===== config.mk =====
export PLATFORM = asap7
export DESIGN_NAME = hazard_flush_ctrl
export DESIGN_NICKNAME = d
export VERILOG_FILES = /design/src/rtl/hazard_flush_ctrl_pkg.sv /design/src/rtl/hazard_flush_ctrl_scoreboard.sv /design/src/rtl/hazard_flush_ctrl.sv
export SDC_FILE = /design/constraint.sdc
export NUM_CORES = 1
export LEC_CHECK = 0
export ABC_AREA = 1
export BUFFER_PORTS_ARGS = -buffer_cell BUFx2_ASAP7_75t_R
export CAP_MARGIN = 20
export CORE_ASPECT_RATIO = 1.2
export CORE_MARGIN = 1.5
export CORE_UTILIZATION = 40
export CORNER = BC
export DETAILED_ROUTE_END_ITERATION = 10
export SLEW_MARGIN = 5
export SYNTH_ARGS = -nofsm -noshare
export SYNTH_HDL_FRONTEND = slang
export SYNTH_HIERARCHICAL = 1
export SYNTH_MINIMUM_KEEP_SIZE = 0
export SYNTH_SLANG_ARGS = --single-unit

===== constraint.sdc =====
# times in ps, capacitances in fF
create_clock -name i_clk -period 510 [get_ports i_clk]
set_input_delay 102 -clock i_clk [delete_from_list [all_inputs] [get_ports i_clk]]
set_output_delay 102 -clock i_clk [all_outputs]
set_load 5 [all_outputs]

===== src/rtl/hazard_flush_ctrl_pkg.sv =====
// Shared definitions for the ID-stage hazard/flush sequencer.
package hazard_flush_ctrl_pkg;

  localparam int unsigned REG_IDX_W = 4;
  localparam logic [REG_IDX_W-1:0] PC_IDX = 4'd15;

  typedef enum logic [1:0] {
    ST_RUN     = 2'd0,
    ST_FLUSH   = 2'd1,
    ST_MEMWAIT = 2'd2
  } state_e;

  // One in-flight destination register.
  typedef struct packed {
    logic                 valid;
    logic [REG_IDX_W-1:0] dest;
  } sb_entry_t;

  // Pipeline control word driven to the datapath.
  typedef struct packed {
    logic pc_freeze;
    logic if_id_freeze;
    logic if_id_flush;
    logic id_exe_bubble;
    logic pipe_freeze;
  } ctrl_t;

  // All-zero control word: pipeline flows, nothing squashed.
  localparam ctrl_t CTRL_NOP = '0;

  // R15 is never a hazard source: the PC is not written via writeback.
  function automatic logic src_match(input sb_entry_t e, input logic [REG_IDX_W-1:0] src);
    return e.valid && (e.dest == src) && (src != PC_IDX);
  endfunction

endpackage


===== src/rtl/hazard_flush_ctrl_scoreboard.sv =====
// Shift-register table of in-flight destinations (EXE, MEM, WB) plus RAW match.
module hazard_flush_ctrl_scoreboard
  import hazard_flush_ctrl_pkg::*;
#(
  parameter int unsigned PIPE_DEPTH = 3,
  parameter int unsigned WB_BYPASS  = 0
) (
  input  logic                 i_clk,
  input  logic                 i_rst,
  input  logic                 i_shift,
  input  logic                 i_push_valid,
  input  logic [REG_IDX_W-1:0] i_push_dest,
  input  logic                 i_id_valid,
  input  logic [REG_IDX_W-1:0] i_src1,
  input  logic [REG_IDX_W-1:0] i_src2,
  input  logic                 i_two_src,
  output logic                 o_hazard
);

  // With write-before-read in the regfile the oldest (WB) entry cannot cause a hazard.
  localparam int unsigned NumChk = (WB_BYPASS != 0) ? PIPE_DEPTH - 1 : PIPE_DEPTH;

  sb_entry_t r_entries [PIPE_DEPTH];
  logic      w_hit;

  // Shift the table one stage per advancing cycle; the oldest entry retires.
  always_ff @(posedge i_clk or posedge i_rst) begin
    if (i_rst) begin
      for (int i = 0; i < int'(PIPE_DEPTH); i++) begin
        r_entries[i] <= '0;
      end
    end else if (i_shift) begin
      r_entries[0] <= '{valid: i_push_valid, dest: i_push_dest};
      for (int i = 1; i < int'(PIPE_DEPTH); i++) begin
        r_entries[i] <= r_entries[i-1];
      end
    end
  end

  // Compare the ID sources against every checked entry.
  always_comb begin
    w_hit = 1'b0;
    for (int unsigned i = 0; i < NumChk; i++) begin
      if (src_match(r_entries[i], i_src1) || (i_two_src && src_match(r_entries[i], i_src2))) begin
        w_hit = 1'b1;
      end
    end
    o_hazard = i_id_valid & w_hit;
  end

endmodule


===== src/rtl/hazard_flush_ctrl.sv =====
// Pipeline sequencer beside ID: RAW stalls, branch flushes and memory-wait freezes.
module hazard_flush_ctrl
  import hazard_flush_ctrl_pkg::*;
#(
  parameter int unsigned PIPE_DEPTH   = 3,
  parameter int unsigned WB_BYPASS    = 0,
  parameter int unsigned FLUSH_CYCLES = 1,
  parameter int unsigned CNT_W        = 16
) (
  input  logic                 i_clk,
  input  logic                 i_rst,
  input  logic                 i_id_valid,
  input  logic [REG_IDX_W-1:0] i_id_src1,
  input  logic [REG_IDX_W-1:0] i_id_src2,
  input  logic                 i_id_two_src,
  input  logic                 i_id_wb_en,
  input  logic [REG_IDX_W-1:0] i_id_dest,
  input  logic                 i_exe_branch_taken,
  input  logic                 i_mem_ready,
  output logic                 o_pc_freeze,
  output logic                 o_if_id_freeze,
  output logic                 o_if_id_flush,
  output logic                 o_id_exe_bubble,
  output logic                 o_pipe_freeze,
  output logic                 o_hazard,
  output logic [CNT_W-1:0]     o_stall_cnt,
  output logic [CNT_W-1:0]     o_flush_cnt
);

  localparam logic [1:0] FlushInit = 2'(FLUSH_CYCLES - 1);

  state_e           r_state, w_state_d;
  state_e           r_resume, w_resume_d;
  state_e           w_cur;
  logic [1:0]       r_fcnt, w_fcnt_d;
  logic             r_started;
  logic [CNT_W-1:0] r_stall_cnt, r_flush_cnt;

  ctrl_t w_ctrl;
  logic  w_active;
  logic  w_hazard;
  logic  w_flush_now;
  logic  w_stall_now;
  logic  w_shift;
  logic  w_push_valid;

  // Control stays quiet during reset and for the first cycle after release.
  assign w_active = r_started & ~i_rst;

  hazard_flush_ctrl_scoreboard #(
    .PIPE_DEPTH (PIPE_DEPTH),
    .WB_BYPASS  (WB_BYPASS)
  ) u_scoreboard (
    .i_clk        (i_clk),
    .i_rst        (i_rst),
    .i_shift      (w_shift),
    .i_push_valid (w_push_valid),
    .i_push_dest  (i_id_dest),
    .i_id_valid   (i_id_valid),
    .i_src1       (i_id_src1),
    .i_src2       (i_id_src2),
    .i_two_src    (i_id_two_src),
    .o_hazard     (w_hazard)
  );

  // FSM state, flush down-counter and the post-reset quiet flag.
  always_ff @(posedge i_clk or posedge i_rst) begin
    if (i_rst) begin
      r_state   <= ST_RUN;
      r_resume  <= ST_RUN;
      r_fcnt    <= '0;
      r_started <= 1'b0;
    end else begin
      r_state   <= w_state_d;
      r_resume  <= w_resume_d;
      r_fcnt    <= w_fcnt_d;
      r_started <= 1'b1;
    end
  end

  // Next-state and control decode; MEMWAIT beats FLUSH beats hazard stall.
  always_comb begin
    w_ctrl      = CTRL_NOP;
    w_state_d   = r_state;
    w_resume_d  = r_resume;
    w_fcnt_d    = r_fcnt;
    w_flush_now = 1'b0;
    w_stall_now = 1'b0;
    // Leaving MEMWAIT resumes whatever was running when the freeze started.
    w_cur       = (r_state == ST_MEMWAIT) ? r_resume : r_state;

    if (w_active) begin
      if (!i_mem_ready) begin
        w_ctrl.pipe_freeze  = 1'b1;
        w_ctrl.pc_freeze    = 1'b1;
        w_ctrl.if_id_freeze = 1'b1;
        w_state_d           = ST_MEMWAIT;
        w_resume_d          = w_cur;
      end else begin
        case (w_cur)
          // A bubbled EXE cannot branch, so the branch input is ignored here.
          ST_FLUSH: begin
            w_ctrl.if_id_flush   = 1'b1;
            w_ctrl.id_exe_bubble = 1'b1;
            w_flush_now          = 1'b1;
            w_fcnt_d             = r_fcnt - 2'd1;
            w_state_d            = (w_fcnt_d == 2'd0) ? ST_RUN : ST_FLUSH;
          end
          default: begin
            w_state_d = ST_RUN;
            if (i_exe_branch_taken) begin
              w_ctrl.if_id_flush   = 1'b1;
              w_ctrl.id_exe_bubble = 1'b1;
              w_flush_now          = 1'b1;
              w_fcnt_d             = FlushInit;
              w_state_d            = (FlushInit != 2'd0) ? ST_FLUSH : ST_RUN;
            end else if (w_hazard) begin
              w_ctrl.pc_freeze     = 1'b1;
              w_ctrl.if_id_freeze  = 1'b1;
              w_ctrl.id_exe_bubble = 1'b1;
              w_stall_now          = 1'b1;
            end
          end
        endcase
        w_resume_d = w_state_d;
      end
    end
  end

  // The table holds only while memory is stalled; stalled or flushed IDs enter as invalid.
  assign w_shift      = i_mem_ready | ~w_active;
  assign w_push_valid = w_active & i_id_valid & i_id_wb_en & ~w_hazard & ~w_flush_now;

  // Saturating performance counters.
  always_ff @(posedge i_clk or posedge i_rst) begin
    if (i_rst) begin
      r_stall_cnt <= '0;
      r_flush_cnt <= '0;
    end else begin
      if (w_stall_now && (r_stall_cnt != '1)) begin
        r_stall_cnt <= r_stall_cnt + CNT_W'(1);
      end
      if (w_flush_now && (r_flush_cnt != '1)) begin
        r_flush_cnt <= r_flush_cnt + CNT_W'(1);
      end
    end
  end

  assign o_pc_freeze     = w_ctrl.pc_freeze;
  assign o_if_id_freeze  = w_ctrl.if_id_freeze;
  assign o_if_id_flush   = w_ctrl.if_id_flush;
  assign o_id_exe_bubble = w_ctrl.id_exe_bubble;
  assign o_pipe_freeze   = w_ctrl.pipe_freeze;
  assign o_hazard        = w_hazard;
  assign o_stall_cnt     = r_stall_cnt;
  assign o_flush_cnt     = r_flush_cnt;

endmodule


**Yosys cells after proc, flatten, opt, wreduce, memory -nomap -nowiden**

Cells that the tools add are included.

- Reduce and logical (&&, ||, !) cells: 23
- Bitwise logic cells: 11
- $add $sub $neg: 3
- Eq/ne operators: 12
- Multiplexer cells: 28

Operator list:

| operator | number |
|---|---|
| 16-bit by 1-bit adder with 16-bit output (second input constant) | 2 |
| 16-bit inequality test (second input constant) | 2 |
| 4-bit equality test | 6 |
| 2-bit two-way mux | 11 |
| 1-bit logical AND | 17 |
| 1-bit two-way mux | 16 |
| 4-bit inequality test (second input constant) | 2 |
| 1-bit AND | 6 |
| 5-bit two-way mux | 1 |
| 1-bit inverter | 4 |
| 1-bit logical OR | 3 |
| 3-bit AND reduction | 1 |
| 2-bit by 1-bit equality test with 1-bit output (second input constant) | 1 |
| 2-bit equality test (second input constant) | 1 |
| 2-bit zero test | 1 |
| 2-bit nonzero test | 1 |
| 2-bit by 1-bit subtractor with 2-bit output (second input constant) | 1 |
| 1-bit OR | 1 |

- Output and inout bits: 38
- Logic and storage cells: 89
- Register bits after elaboration: 54
- Input bits: 19

**Longest topological paths before layout**

- Depth in word-level cells: 15
- Gate-level depth with buffers: 13
- Gate-level depth less buffers: 13

**Modules after synthesis**

The synthesis kept the hierarchy.

Modules (own cells, without submodules):

| module | area each (sq um) | sequential area each (sq um) | cells each | times used |
|---|---|---|---|---|
| hazard_flush_ctrl | 38.433 | 14.784 | 279 | 1 |
| hazard_flush_ctrl_scoreboard | 16.096 | 5.686 | 110 | 1 |

**Worst setup path before layout**

OpenSTA, ideal clock, no wires.

- Kind: input to output
- Start: in i_id_src2[1]
- End: out o_pc_freeze
- Path slack: 127.5 ps
- Required time: 408.0 ps
- Arrival: 280.5 ps
- Cell stages on the path: 11
- Buffers on the path: 1
- Path through: AND2x2 -> AOI21x1 -> NAND3x1 -> AOI21x1 -> NOR2x1 -> AOI21x1 -> NAND3x1 -> INVx1 -> NAND2x1 -> NAND2x1 -> BUFx2

- Cells in the longest elaborated chain, start to end: 14
- Elaborated cells on any way between the ends: 25
- Those cells by class: eq/ne: 4; mux: 8; bitwise: 1; reduce/logical: 12

Ends and longest elaborated chain:

| element | line | source |
|---|---|---|
| from (decl) | hazard_flush_ctrl.sv:14 | `input logic [REG_IDX_W-1:0] i_id_src2,` |
| 4-bit equality test | hazard_flush_ctrl_pkg.sv:33 | `return e.valid && (e.dest == src) && (src != PC_IDX);` |
| 1-bit logical AND (2 in series) | hazard_flush_ctrl_pkg.sv:33 |  |
| 1-bit logical AND | hazard_flush_ctrl_scoreboard.sv:44 | `if (src_match(r_entries[i], i_src1) \|\| (i_two_src && src_match(r_entries[i], i_src2))) begin` |
| 1-bit logical OR | hazard_flush_ctrl_scoreboard.sv:44 |  |
| 1-bit two-way mux (2 in series) | hazard_flush_ctrl_scoreboard.sv:44 |  |
| 1-bit two-way mux (*) | hazard_flush_ctrl_scoreboard.sv:44 |  |
| 1-bit AND (*) | hazard_flush_ctrl_scoreboard.sv:48 | `o_hazard = i_id_valid & w_hit;` |
| named net o_hazard | hazard_flush_ctrl.sv:25 | `output logic o_hazard,` |
| 2-bit two-way mux (*) | hazard_flush_ctrl.sv:117 | `end else if (w_hazard) begin` |
| 2-bit two-way mux (*) | hazard_flush_ctrl.sv:111 | `if (i_exe_branch_taken) begin` |
| 2-bit two-way mux (*) | hazard_flush_ctrl.sv:100 | `case (w_cur)` |
| 2-bit two-way mux (*) | hazard_flush_ctrl.sv:93 | `if (!i_mem_ready) begin` |
| 5-bit two-way mux (*) | hazard_flush_ctrl.sv:92 | `if (w_active) begin` |
| to (decl) | hazard_flush_ctrl.sv:20 | `output logic o_pc_freeze,` |

The timed path passes the listed nets; every way through them passes the cells marked *.

**Final worst setup path**

- Start: in i_id_src1[3]
- End: out o_pc_freeze

- Cells in the longest elaborated chain, start to end: 13
- Elaborated cells on any way between the ends: 22
- Those cells by class: eq/ne: 4; mux: 8; bitwise: 1; reduce/logical: 9

Ends and longest elaborated chain:

| element | line | source |
|---|---|---|
| from (decl) | hazard_flush_ctrl.sv:13 | `input logic [REG_IDX_W-1:0] i_id_src1,` |
| 4-bit equality test | hazard_flush_ctrl_pkg.sv:33 |  |
| 1-bit logical AND (2 in series) | hazard_flush_ctrl_pkg.sv:33 |  |
| 1-bit logical OR | hazard_flush_ctrl_scoreboard.sv:44 |  |
| 1-bit two-way mux (2 in series) | hazard_flush_ctrl_scoreboard.sv:44 |  |
| 1-bit two-way mux (*) | hazard_flush_ctrl_scoreboard.sv:44 |  |
| 1-bit AND (*) | hazard_flush_ctrl_scoreboard.sv:48 |  |
| 2-bit two-way mux (*) | hazard_flush_ctrl.sv:117 |  |
| 2-bit two-way mux (*) | hazard_flush_ctrl.sv:111 |  |
| 2-bit two-way mux (*) | hazard_flush_ctrl.sv:100 |  |
| 2-bit two-way mux (*) | hazard_flush_ctrl.sv:93 |  |
| 5-bit two-way mux (*) | hazard_flush_ctrl.sv:92 |  |

Every way passes the cells marked *; elsewhere a longest branch is shown, timed or not.

==> results.md <==
- CTS buffer count: 5
- Crit path DAT: 281 ps
- Max Cap Viol: 0
- Cells after synthesis: 389
- Critical Path Source: i_id_src1[3]
- Final Slew Violations: 0
- Setup Buffers After CTS: 0
- First-pass GRT wire length: 1590 um
- Initial Util: 0.413
- Min Tclk post-route: 383 ps
- Compound-cell area share of the yosys netlist: 0.156
- Post-synthesis xor/xnor area fraction: 0.139
- Worst skew pair latency: 45 ps
- Die area: 216 um^2
- M4 WL post-DR: 49 um
- Setup CP Type: in -> out
- Post-synthesis simple-gate area fraction: 0.264
- Worst setup EP type: output port
- Share of the synthesized area in the top cell type: 0.375
- Seq/Total Area, Yosys: 0.375
- Worst Hold Class: reg -> reg
- Final Skew: 3.30 ps
- Drt drc: 0
- Pwr Total: 0.506 mW
- DR vias/cell: 5.73
- M3 routed WL: 494 um
- Post-synth top area cell: DFFASRHQNx1
- CTS root buffer: BUFx4
- Final hold violation count: 0
- Area contributors post-synth: DFFASRHQNx1, OAI21x1, NOR2x1
- Clock sink count: 54
- Vias in the first global route: 3307
- Routed WL: 970 um
- GP Congestion: 0.527
- Total track usage: 0.0570
- Port bufs: 56
- H-tree levels: 2
- Max frequency: 2610 MHz
- Worst slew margin: 0.489
- M2 Wirelength: 392 um
- Die Ht: 15.8 um
- Syn Area/Cell: 0.140 um^2
- Largest family of logic cells by synthesized area: simple AND/OR/NAND/NOR gates
- Unrepaired setup endpoints after global routing: no
- Synth-to-Final Area Change: 17.4%
- Placed Area: 63.2 um^2
- TritonRoute pass-1 iters: 2
- Fin area: 64.0 um^2
- Post-route clock period utilization: 0.750
- Core area: 132 um^2
- Clk slew on worst S/H paths: 23 ps
- Post-cts hold buffer count: 0
- Final setup fails: 0
- Worst-Margin Slew: 163 ps
- Fin util: 0.484
- Most frequent cells in the layout: BUFx2, NOR2x1, TIEHIx1
- Post-synthesis adder-cell area fraction: 0
- Worst vdd ir: 2.18 mV
- Gr ovfl total: 0
- Commonest non-fill, non-tap cell in the layout: BUFx2
- Antenna diodes: 0
- CP startpoint kind: input pin
- Status: finished, final reports clean
- Hold Crit Start: o_stall_cnt[15]$_DFFE_PP0P_
- Lkg Pwr: 33.9 nW
- Routed Antenna Nets: 0
- Die width: 13.7 um
- DR top layer: M5
- PwrDens: 7900 mW/mm^2
- Largest net degree at the start of global routing: 35
- CTS tree: done
- Row count: 46
- Setup TNS: 0 ps
- WL per Instance: 1.64 um
- Drt first-iter violations: 53
- Crit path max fanout: 4
- Fillcell total: 739
- Worst endpoint required time: 408 ps
- Synth warn: 33
- Final-stage net count: 519
- Clk buf depth: 2
- Unique cell type count in the Yosys netlist: 29
- FF-to-FF Start: u_scoreboard/r_entries[10]$_DFFE_PP0P_
- FF+latch count, synth: 54
- Vias post-DR: 3396
- Hpwl dp: 766 um
- I/O pin cnt: 57
- Synth Cell Area: 54.5 um^2
- Post-CTS resize count: 0
- Layout cell share with drive strength beyond 1: 0.281
## per-layer routing
layer  vias up  global-route usage
M2        1887               0.124
M1        1366                   -
M6           0                   0
M7           -                   0
M4          33              0.0164
M5           0              0.0159
M3         110               0.120
## worst paths after layout
kind                                                    endpoint  slack [ps]  cells past startpoint
setup / recovery                                     o_pc_freeze         127                     12
max in group asynchronous             o_flush_cnt[6]$_DFFE_PP0P_         367                      3
min in group asynchronous  u_scoreboard/r_entries[9]$_DFFE_PP0P_          79                      2
hold / removal                       o_stall_cnt[15]$_DFFE_PP0P_          41                      1
setup reg to reg                     o_stall_cnt[14]$_DFFE_PP0P_         197                     10
hold reg to reg                      o_stall_cnt[15]$_DFFE_PP0P_          41                      1
## stage by stage
| step | setup slack [ps] | hold WS (ps) | std cells |
|---|---|---|---|
| 2_1_floorplan | 128 | 38.7 | 442 |
| 3_3_place_gp | 128 | 40.5 | 583 |
| 3_5_place_dp | 127 | 40.6 | 585 |
| 4_1_cts | 127 | 41.1 | 593 |
| 5_1_grt | 117 | 43.1 | 593 |
| 6_report | 127 | 41.2 | 593 |
## sequential cells by signal, indices dropped and copies added, names as in the netlist
signal,cells
r_started,1
r_resume,2
r_state,2
r_fcnt,2
o_stall_cnt,16
o_flush_cnt,16
u_scoreboard/r_entries,15
## cell usage after synthesis
master and number:
NOR2x1 55, DFFASRHQNx1 54, INVx1 54, NAND2x1 43, OAI21x1 42, XOR2x2 26, XNOR2x2 18, AO21x1 14
AOI21x1 13, AND3x1 11, NAND3x1 10, NOR2x2 8, AND2x2 7, NAND2x2 6, BUFx2 5, OA21x2 4
XOR2x1 3, AND4x1 2, BUFx6f 2, OAI22x1 2, TIEHIx1 2, AND2x4 1, BUFx12f 1, BUFx3 1
INVx2 1, INVx4 1, NOR3x1 1, OA22x2 1, OR3x1 1
## power breakdown
| group | total [mW] | internal, mW | switching, mW |
|---|---|---|---|
| registers | 0.189 | 0.158 | 0.0306 |
| logic | 0.230 | 0.0966 | 0.133 |
| clock network | 0.0867 | 0.0347 | 0.0520 |
| total | 0.506 | 0.290 | 0.216 |
## final cells by class
| class | instances | area, um^2 | share of cell area |
|---|---|---|---|
| Clock buffer | 6 | 0.685 | 0.0107 |
| Clock inverter | 2 | 0.146 | 0.00228 |
| Inverter | 56 | 2.51 | 0.0392 |
| Multi-Input combinational cell | 268 | 30.5 | 0.476 |
| Sequential cell | 54 | 20.5 | 0.320 |
| Tap cell | 92 | 2.68 | 0.0419 |
| Tie cell | 55 | 2.41 | 0.0376 |
| Timing Repair Buffer | 60 | 4.64 | 0.0725 |
## kinds of logic (layout without fill, tap and decap cells)
family | count (synthesis) | count (layout)
other cells | 2 | 55
xor+xnor | 47 | 47
buf+inv | 65 | 124
simple gates | 145 | 145
compound gates | 76 | 76
flops | 54 | 54
## worst max-delay path, stage by stage
cell     delay [ps]
BUFx2            18
XNOR2x2          24
NOR2x1           10
NAND3x1          13
AOI21x1           9
NOR2x1           10
AOI21x1          12
NAND3x1          22
INVx1            10
NAND2x1          15
NAND2x1          10
BUFx2            23
No activity file was read; power rests on OpenSTA's default activity.
